[src/rtl/riscv_wbu_regfile_if.sv]
// Writeback/register-file bundle: ALU and LSU write sources, read ports,
// busy scoreboard and the commit observation signals.
interface riscv_wbu_regfile_if;
  logic        alu_wr_en;
  logic [4:0]  alu_wr_addr;
  logic [31:0] alu_wr_data;
  logic        lsu_wr_vld;
  logic        lsu_wr_rdy;
  logic [4:0]  lsu_wr_addr;
  logic [31:0] lsu_wr_data;
  logic [4:0]  rs1_addr;
  logic [4:0]  rs2_addr;
  logic [31:0] rs1_data;
  logic [31:0] rs2_data;
  logic        set_busy_en;
  logic [4:0]  set_busy_addr;
  logic [31:0] busy;
  logic        alu_stall;
  logic        commit_vld;
  logic        commit_src;
  logic [4:0]  commit_addr;
  logic [31:0] commit_data;

  modport master (
    output alu_wr_en, alu_wr_addr, alu_wr_data,
    output lsu_wr_vld, lsu_wr_addr, lsu_wr_data,
    output rs1_addr, rs2_addr, set_busy_en, set_busy_addr,
    input  lsu_wr_rdy, rs1_data, rs2_data, busy, alu_stall,
    input  commit_vld, commit_src, commit_addr, commit_data
  );

  modport slave (
    input  alu_wr_en, alu_wr_addr, alu_wr_data,
    input  lsu_wr_vld, lsu_wr_addr, lsu_wr_data,
    input  rs1_addr, rs2_addr, set_busy_en, set_busy_addr,
    output lsu_wr_rdy, rs1_data, rs2_data, busy, alu_stall,
    output commit_vld, commit_src, commit_addr, commit_data
  );
endinterface

[src/rtl/riscv_wbu_regfile.sv]
// Writeback unit: ALU writes always win the single register-file write port,
// LSU loads wait in a small FIFO, with forwarding reads, a busy scoreboard
// and a starvation guard that asks issue to hold off ALU ops.
module riscv_wbu_regfile #(
  parameter int LSU_BUF_DEPTH = 2,
  parameter int STARVE_LIMIT  = 4
) (
  input logic                 clock,
  input logic                 reset,
  riscv_wbu_regfile_if.slave  wb
);

  localparam int PTR_W = (LSU_BUF_DEPTH > 1) ? $clog2(LSU_BUF_DEPTH) : 1;
  localparam int CNT_W = PTR_W + 1;
  localparam int STV_W = $clog2(STARVE_LIMIT + 1);

  logic [31:0]      regs [32];
  logic [4:0]       fifo_addr [LSU_BUF_DEPTH];
  logic [31:0]      fifo_data [LSU_BUF_DEPTH];
  logic [PTR_W-1:0] wr_ptr, rd_ptr;
  logic [CNT_W-1:0] count;
  logic             fifo_empty, push, pop;

  logic             commit_vld, commit_src;
  logic [4:0]       commit_addr;
  logic [31:0]      commit_data;

  logic [STV_W-1:0] starve_cnt, starve_next;
  logic             alu_stall;
  logic [31:0]      busy, busy_next;

  assign fifo_empty    = (count == '0);
  assign wb.lsu_wr_rdy = (count < CNT_W'(LSU_BUF_DEPTH));
  assign push          = wb.lsu_wr_vld && wb.lsu_wr_rdy;

  // Arbitration: ALU first, otherwise drain the FIFO head.
  always_comb begin
    commit_vld  = 1'b0;
    commit_src  = 1'b0;
    commit_addr = '0;
    commit_data = '0;
    pop         = 1'b0;
    if (wb.alu_wr_en) begin
      commit_vld  = 1'b1;
      commit_addr = wb.alu_wr_addr;
      commit_data = wb.alu_wr_data;
    end else if (!fifo_empty) begin
      commit_vld  = 1'b1;
      commit_src  = 1'b1;
      commit_addr = fifo_addr[rd_ptr];
      commit_data = fifo_data[rd_ptr];
      pop         = 1'b1;
    end
  end

  assign wb.commit_vld  = commit_vld;
  assign wb.commit_src  = commit_src;
  assign wb.commit_addr = commit_addr;
  assign wb.commit_data = commit_data;

  // LSU FIFO storage, pointers and occupancy.
  always_ff @(posedge clock) begin
    if (reset) begin
      wr_ptr <= '0;
      rd_ptr <= '0;
      count  <= '0;
    end else begin
      if (push) begin
        fifo_addr[wr_ptr] <= wb.lsu_wr_addr;
        fifo_data[wr_ptr] <= wb.lsu_wr_data;
        wr_ptr            <= wr_ptr + PTR_W'(1);
      end
      if (pop) rd_ptr <= rd_ptr + PTR_W'(1);
      if (push && !pop)      count <= count + CNT_W'(1);
      else if (pop && !push) count <= count - CNT_W'(1);
    end
  end

  // Architectural array; x0 is never written so it always reads 0.
  always_ff @(posedge clock) begin
    if (reset) begin
      for (int i = 0; i < 32; i++) regs[i] <= '0;
    end else if (commit_vld && commit_addr != 5'd0) begin
      regs[commit_addr] <= commit_data;
    end
  end

  // Read ports with forwarding from the committing write.
  always_comb begin
    wb.rs1_data = regs[wb.rs1_addr];
    wb.rs2_data = regs[wb.rs2_addr];
    if (commit_vld && commit_addr == wb.rs1_addr && wb.rs1_addr != 5'd0)
      wb.rs1_data = commit_data;
    if (commit_vld && commit_addr == wb.rs2_addr && wb.rs2_addr != 5'd0)
      wb.rs2_data = commit_data;
  end

  // Starvation counter next value: counts ALU-blocked cycles of a waiting head.
  always_comb begin
    starve_next = starve_cnt;
    if (pop || fifo_empty)
      starve_next = '0;
    else if (wb.alu_wr_en && starve_cnt != STV_W'(STARVE_LIMIT))
      starve_next = starve_cnt + STV_W'(1);
  end

  // Starvation counter and registered stall request.
  always_ff @(posedge clock) begin
    if (reset) begin
      starve_cnt <= '0;
      alu_stall  <= 1'b0;
    end else begin
      starve_cnt <= starve_next;
      if (pop)
        alu_stall <= 1'b0;
      else if (starve_next == STV_W'(STARVE_LIMIT))
        alu_stall <= 1'b1;
    end
  end

  assign wb.alu_stall = alu_stall;

  // Scoreboard next value: commit clears, issue set wins, x0 never busy.
  always_comb begin
    busy_next = busy;
    if (commit_vld) busy_next[commit_addr] = 1'b0;
    if (wb.set_busy_en) busy_next[wb.set_busy_addr] = 1'b1;
    busy_next[0] = 1'b0;
  end

  // Scoreboard register.
  always_ff @(posedge clock) begin
    if (reset) busy <= '0;
    else       busy <= busy_next;
  end

  assign wb.busy = busy;

endmodule

[src/flat_wrapper.sv]
// flat-port wrapper written by rule: the top's interface ports become plain ports
module riscv_wbu_regfile_flat 
#(
  parameter int LSU_BUF_DEPTH = 2,
  parameter int STARVE_LIMIT  = 4
)
  (clock, reset, wb_alu_wr_en, wb_alu_wr_addr, wb_alu_wr_data, wb_lsu_wr_vld, wb_lsu_wr_addr, wb_lsu_wr_data, wb_rs1_addr, wb_rs2_addr, wb_set_busy_en, wb_set_busy_addr, wb_lsu_wr_rdy, wb_rs1_data, wb_rs2_data, wb_busy, wb_alu_stall, wb_commit_vld, wb_commit_src, wb_commit_addr, wb_commit_data);
  riscv_wbu_regfile_if wb_i ();
  input logic clock;
  input logic reset;
  input wire logic [$bits(wb_i.alu_wr_en)-1:0] wb_alu_wr_en;
  input wire logic [$bits(wb_i.alu_wr_addr)-1:0] wb_alu_wr_addr;
  input wire logic [$bits(wb_i.alu_wr_data)-1:0] wb_alu_wr_data;
  input wire logic [$bits(wb_i.lsu_wr_vld)-1:0] wb_lsu_wr_vld;
  input wire logic [$bits(wb_i.lsu_wr_addr)-1:0] wb_lsu_wr_addr;
  input wire logic [$bits(wb_i.lsu_wr_data)-1:0] wb_lsu_wr_data;
  input wire logic [$bits(wb_i.rs1_addr)-1:0] wb_rs1_addr;
  input wire logic [$bits(wb_i.rs2_addr)-1:0] wb_rs2_addr;
  input wire logic [$bits(wb_i.set_busy_en)-1:0] wb_set_busy_en;
  input wire logic [$bits(wb_i.set_busy_addr)-1:0] wb_set_busy_addr;
  output wire logic [$bits(wb_i.lsu_wr_rdy)-1:0] wb_lsu_wr_rdy;
  output wire logic [$bits(wb_i.rs1_data)-1:0] wb_rs1_data;
  output wire logic [$bits(wb_i.rs2_data)-1:0] wb_rs2_data;
  output wire logic [$bits(wb_i.busy)-1:0] wb_busy;
  output wire logic [$bits(wb_i.alu_stall)-1:0] wb_alu_stall;
  output wire logic [$bits(wb_i.commit_vld)-1:0] wb_commit_vld;
  output wire logic [$bits(wb_i.commit_src)-1:0] wb_commit_src;
  output wire logic [$bits(wb_i.commit_addr)-1:0] wb_commit_addr;
  output wire logic [$bits(wb_i.commit_data)-1:0] wb_commit_data;
  assign wb_i.alu_wr_en = wb_alu_wr_en;
  assign wb_i.alu_wr_addr = wb_alu_wr_addr;
  assign wb_i.alu_wr_data = wb_alu_wr_data;
  assign wb_i.lsu_wr_vld = wb_lsu_wr_vld;
  assign wb_i.lsu_wr_addr = wb_lsu_wr_addr;
  assign wb_i.lsu_wr_data = wb_lsu_wr_data;
  assign wb_i.rs1_addr = wb_rs1_addr;
  assign wb_i.rs2_addr = wb_rs2_addr;
  assign wb_i.set_busy_en = wb_set_busy_en;
  assign wb_i.set_busy_addr = wb_set_busy_addr;
  assign wb_lsu_wr_rdy = wb_i.lsu_wr_rdy;
  assign wb_rs1_data = wb_i.rs1_data;
  assign wb_rs2_data = wb_i.rs2_data;
  assign wb_busy = wb_i.busy;
  assign wb_alu_stall = wb_i.alu_stall;
  assign wb_commit_vld = wb_i.commit_vld;
  assign wb_commit_src = wb_i.commit_src;
  assign wb_commit_addr = wb_i.commit_addr;
  assign wb_commit_data = wb_i.commit_data;
  riscv_wbu_regfile #(.LSU_BUF_DEPTH(LSU_BUF_DEPTH), .STARVE_LIMIT(STARVE_LIMIT)) u_core (.clock(clock), .reset(reset), .wb(wb_i));
endmodule
[config.mk]
export PLATFORM = ihp-sg13g2
export DESIGN_NAME = riscv_wbu_regfile_flat
export DESIGN_NICKNAME = d
export VERILOG_FILES = /design/src/rtl/riscv_wbu_regfile_if.sv /design/src/rtl/riscv_wbu_regfile.sv /design/src/flat_wrapper.sv
export SDC_FILE = /design/constraint.sdc
export NUM_CORES = 2
export LEC_CHECK = 0
export ABC_CLOCK_PERIOD_IN_PS = 2100
export BUFFER_PORTS_ARGS = -buffer_cell sg13g2_buf_2
export CORE_ASPECT_RATIO = 1.25
export CORE_UTILIZATION = 45
export DETAILED_ROUTE_END_ITERATION = 10
export GPL_ROUTABILITY_DRIVEN = 0
export GPL_TIMING_DRIVEN = 0
export HOLD_SLACK_MARGIN = 0.06
export PLACE_DENSITY = 0.67
export SYNTH_ARGS = -nofsm -noshare
export SYNTH_HDL_FRONTEND = slang
export SYNTH_SLANG_ARGS = --single-unit
[constraint.sdc]
create_clock -name clock -period 2.1 [get_ports clock]
set_input_delay 0.21 -clock clock [delete_from_list [all_inputs] [get_ports clock]]
set_output_delay 0.21 -clock clock [all_outputs]
set_load 0.01 [all_outputs]
### Yosys cells after proc, flatten, opt, wreduce, memory -nomap -nowiden

Memories as Yosys holds them, arrays and structs flattened. A register that Yosys moved wholly into a read port is not among the register bits.
Cells that the tools add are included.

* add/sub/neg operators: 5
* $lt $le $gt $ge: 5
* eq/ne operators: 4
* multiplexer cells: 34
* bitwise operators: 3
* reductions and logical operators: 21

Operators by type and width (count)
* two-way mux 32 bit: 7
* bitwise AND 32 bit: 1
* NOT 32 bit: 1
* bitwise OR 32 bit: 1
* OR reduction 32 bit: 1
* two-way mux 1 bit: 18
* two-way mux 5 bit: 3
* nonzero test 5 bit: 3
* less-than comparator 5 x 6 -> 1 bit (second input constant): 2
* logical AND 1 bit: 11
* demux 1 bit (select 5 bit): 2
* equality test 5 bit: 2
* greater-or-equal comparator 5 x 1 -> 1 bit (second input constant): 2
* two-way mux 3 bit: 2
* two-way mux 2 bit: 2
* adder 3 x 1 -> 3 bit (second input constant): 1
* equality test 3 bit (second input constant): 1
* != test 3 bit (second input constant): 1
* adder 1 bit (second input constant): 2
* adder 2 x 1 -> 2 bit (second input constant): 1
* logical NOT 1 bit: 2
* logical NOT 2 bit: 1
* less-than comparator 2 bit (second input constant): 1
* nonzero test 2 bit: 1
* other kinds (3): 3

* flip-flop bits (word level): 40
* bits in writable memories: 1098
* bits of input ports: 94
* output and inout port bits: 137
* word-level logic and storage cells: 82
* memories kept: 3

Memories
* u_core.regs: depth 32, width 32, read ports 2, clocked after memory_dff 0, wr ports 32, RTL line riscv_wbu_regfile.sv:17 `logic [31:0] regs [32];`
* u_core.fifo_data: depth 2, width 32, read ports 1, clocked after memory_dff 1, wr ports 1, RTL line riscv_wbu_regfile.sv:19 `logic [31:0] fifo_data [LSU_BUF_DEPTH];`
* u_core.fifo_addr: depth 2, width 5, read ports 1, clocked after memory_dff 1, wr ports 1, RTL line riscv_wbu_regfile.sv:18 `logic [4:0] fifo_addr [LSU_BUF_DEPTH];`

### Longest topological paths before layout

* depth in word-level cells: 12
* depth in mapped cells: 14
* depth with buffers taken out: 7

### Least setup slack after synthesis

No wires, ideal clock.

* path kind: input to output
* from: input port wb_rs1_addr[2]
* to: output port wb_rs1_data[4]
* data arrival time: 1.450 ns
* data required time: 1.890 ns
* slack: 0.440 ns
* cell stages on the path: 8
* path through: buf_4 > buf_4 > buf_1 > mux4_1 > mux2_1 > o21ai_1 > nand2_1 > mux2_1

* cells in the longest elaborated chain, start to end: 4
* elaborated cells on any way between the ends: 6

RTL lines
* start: declaration: RTL line flat_wrapper.sv:17 `input wire logic [$bits(wb_i.rs1_addr)-1:0] wb_rs1_addr;`
* parallel branches: the longest is 3 deep, another holds memory read (32 x 32 bit)
* two-way mux 32 bit *: RTL line riscv_wbu_regfile.sv:92 `if (commit_vld && commit_addr == wb.rs1_addr && wb.rs1_addr != 5'd0)`
* end: declaration: RTL line flat_wrapper.sv:22 `output wire logic [$bits(wb_i.rs1_data)-1:0] wb_rs1_data;`

Every way passes the cells marked *.

### Worst setup path in the final report

* from: input port wb_rs1_addr[1]
* to: output port wb_rs1_data[30]

Same word-level chain as after synthesis.

==> flow_summary.yaml <==
status:
  status: "complete, but fails checks"
  violations: "max-fanout violations, negative setup slack"
route:
  route.detailed.drc: 0
  firstDrtPassIters: 5
  first_iter_violations: 8739
  wl_per_cell_um: 60.5
  postRouteAntennaNets: 0
  via_per_inst: 7.81
  vias: 63421
  wl_mm: 491
setup_path:
  worstPathRequired_ns: 1.89
  critical-path-top-delay-family: "buffers and inverters"
  cpPeakStageDelay_ns: 0.35
  critPathMaxFanout: 8
  crit_type: "in2out"
  crit_chain: "buf_2 -> or2_1 -> buf_1 -> buf_2 -> buf_1 -> buf_1 -> buf_1 -> a221oi_1 -> nor4_2 -> o21ai_1 -> nand2_1 -> mux2_1 -> buf_2"
  crit_buf_inv: 7
  crit_arrival_ns: 2.48
  cp-end-kind: "output pin"
  slowest_stage: "nor4_2"
  crit_top_cell: "buf_1"
  crit_path_start_kind: "primary input"
power:
  peakVddDrop_mv: 59.7
  seq_power_share_pct: 51.0
  clockPowerShare_pct: 36.5
  power_frac_comb_pct: 12.5
  leakage_uw: 7.88
  swShare_pct: 20.2
  switching_power_uw: 11700
  power_density_nw_per_um2: 381
  intPower_uw: 46300
floorplan:
  core.rowCount: 150
  ioPinCount: 231
  dieArea_um2: 297000
  start_util_pct: 45.3
  core_um2: 258000
  tap_cells: 0
  fp.dieW_um: 491
  die_h_um: 605
synth:
  synth-seq-area-share_pct: 46.4
  syn-cell-area_um2: 117000
  synth.avg_cell_area_um2: 20.4
  yosysWarnings: 1
  ys_types: 41
  synth_top_area_cell: "dfrbpq_1"
  synth.area.top_cells: "dfrbpq_1, mux2_1, mux4_1"
  synth_top_area_share_pct: 46.4
  ys_ff_latch: 1106
  postSynthCellCount: 5734
cts:
  cts_tree: "done"
  clk_pin_slew_worst_paths_ns: 0.02
  cts.sinks: 1106
  clk_path_buf_depth: 4
  cts_root_buf: "buf_16"
  clkLatencyLatePin_ns: 0.48
  numCtsBuffers: 188
  h-tree-depth: 5
timing:
  setup_violations: 191
  finalCritPeriodShare_pct: 128
  finClkSkew_ns: 0.0706
  rsz0062_at_grt: "true"
  tightest_slew_ns: 0.671
  fmax_ghz: 0.372
  slew_violations: 0
  hold_viol_final: 0
  drv_fanout: 1
  min_period_ns: 2.69
  slew_headroom_pct: 73.2
  fin_ws_ns: -0.587
cells_and_area:
  finish.net_count: 8200
  final_util_pct: 59.2
  fin_area_um2: 153000
  drive_gt1_share_pct: 18.6
  syn_to_final_growth_pct: 30.6
  antenna_cells: 0
  finalNonFillerCells: 8116
  nFillCells: 12496
global_routing:
  grt-ovfl-total: 0
  grt_pass1_wl_mm: 621
  grtUsageTotal_pct: 20.4
  grt_pass1_vias: 56750
  grt_antenna_before_repair: 0
  grt_max_degree: 17
place:
  dp_hpwl_mm: 395
  dp.cells: 7647
  dpl_cell_area_um2: 131000
  portBuffers: 216
flow_run:
  maxCapViolations: 0
worst_hold_path:
  hold_class: "in2reg"
==> routing by layer <==
| metal | up-vias | part of all wire, % | global-route usage (%) | wire (um) |
|---|---|---|---|---|
| Metal5 | - | 2.3 | 0.664 | 11100 |
| Metal4 | 873 | 19 | 8.73 | 92100 |
| Metal3 | 6229 | 41 | 31.0 | 201000 |
| Metal2 | 30362 | 38 | 43.0 | 187000 |
| Metal1 | 25957 | - | - | - |
==> metrics by stage <==
| stage | setup TNS (ns) | setup WS, ns | power, uW | hold slack, ns |
|---|---|---|---|---|
| after floorplan | 0 | 0.440 | 32900 | 0.274 |
| after global placement | -47.75 | -1.08 | 35000 | 0.279 |
| after detailed placement | -601.76 | -2.35 | 35600 | 0.292 |
| after CTS | -23.47 | -0.435 | 57000 | 0.0602 |
| after global routing | -160.71 | -0.706 | 58700 | 0.0540 |
| final | -32.32 | -0.587 | 58100 | 0.198 |
==> cells in the final DEF, fill, tap and decap left out, types with 107 or more instances in the layout <==
cell type     n
a21o_1      107
a221oi_1    126
buf_1       523
buf_16      317
buf_2       464
buf_4       276
buf_8       298
dfrbpq_1   1104
mux2_1      842
mux4_1      356
nand2_1     122
nand3_1     549
nor2_1      181
nor2b_1     411
o21ai_1     668
tiehi      1106
==> tightest hold or removal path, stage by stage <==
cell and delay, ns:
buf_1 0.14, nor3_1 0.12, nand2_1 0.05, a21oi_1 0.05
==> cell families after synthesis <==
family	count (synthesis)	share of synthesized area, %
and+or+nand+nor	1551	11.7
muxes	1230	25.2
DFF	1106	46.4
AOI/OAI and AO/OA	1082	9.51
buffers and inverters	757	7.11
xor gates and xnor gates	6	0.0745
other	2	0.0124
==> cell usage after synthesis, drive strengths merged <==
master,count
dfrbpq,1106
mux2,874
buf,699
o21ai,668
nand3,549
nor2b,412
mux4,356
nor2,189
nand2,127
a221oi,126
a21o,108
a22oi,93
nand2b,91
a21oi,87
and2,66
inv,58
nor3,38
nor4,35
nand4,18
and3,11
nand3b,6
or2,6
xnor2,6
or4,2
and4,1
tiehi,1
tielo,1
==> state kept, by name (all words and copies together) (netlist names), named ones only <==
signal,count
u_core.wr_ptr,1
u_core.fifo_addr,10
u_core.count,2
u_core.rd_ptr,1
u_core.regs,992
u_core.wb.busy,31
u_core.starve_cnt,3
u_core.fifo_data,64
u_core.wb.alu_stall,1
==> power by group through the flow <==
stage,sequential [uW],combinational [uW],clock (uW)
after global placement,29800,5230,0
after CTS,29600,6530,20800
after global routing,29700,7360,21700
final,29600,7260,21200
after floorplan,29700,3180,0
after detailed placement,29800,5780,0
==> final timing paths <==
kind,startpoint,end,slack (ns),cells past startpoint
max reg2reg,u_core.count[0],u_core.regs[28][1],-0.47,29
max,wb_rs1_addr[1],wb_rs1_data[30],-0.59,13
min,wb_set_busy_addr[2],u_core.wb.busy[27],0.20,4
min reg2reg,u_core.regs[16][27],u_core.regs[16][27],0.30,2
==> timing repair <==
item                                    4_1_cts  5_1_grt
endpoints found under the setup margin     1098     1008
hold endpoints to repair                    172       96
setup buffers                               108       84
hold buffers                                 60       38
gates cloned                                  0        0
resized for setup                          1056      430
pin swaps                                    70       56
==> final cells by class <==
| type | instances | area [um^2] | share of cell area (%) |
|---|---|---|---|
| multi-input combinational | 3869 | 54800 | 35.9 |
| sequential | 1106 | 54200 | 35.5 |
| timing repair buffer | 1090 | 15700 | 10.3 |
| buffer | 686 | 10200 | 6.71 |
| clock buffer | 200 | 9070 | 5.94 |
| tie | 1107 | 8030 | 5.26 |
| inverter | 58 | 533 | 0.350 |
No activity file was read; power rests on OpenSTA's default activity.
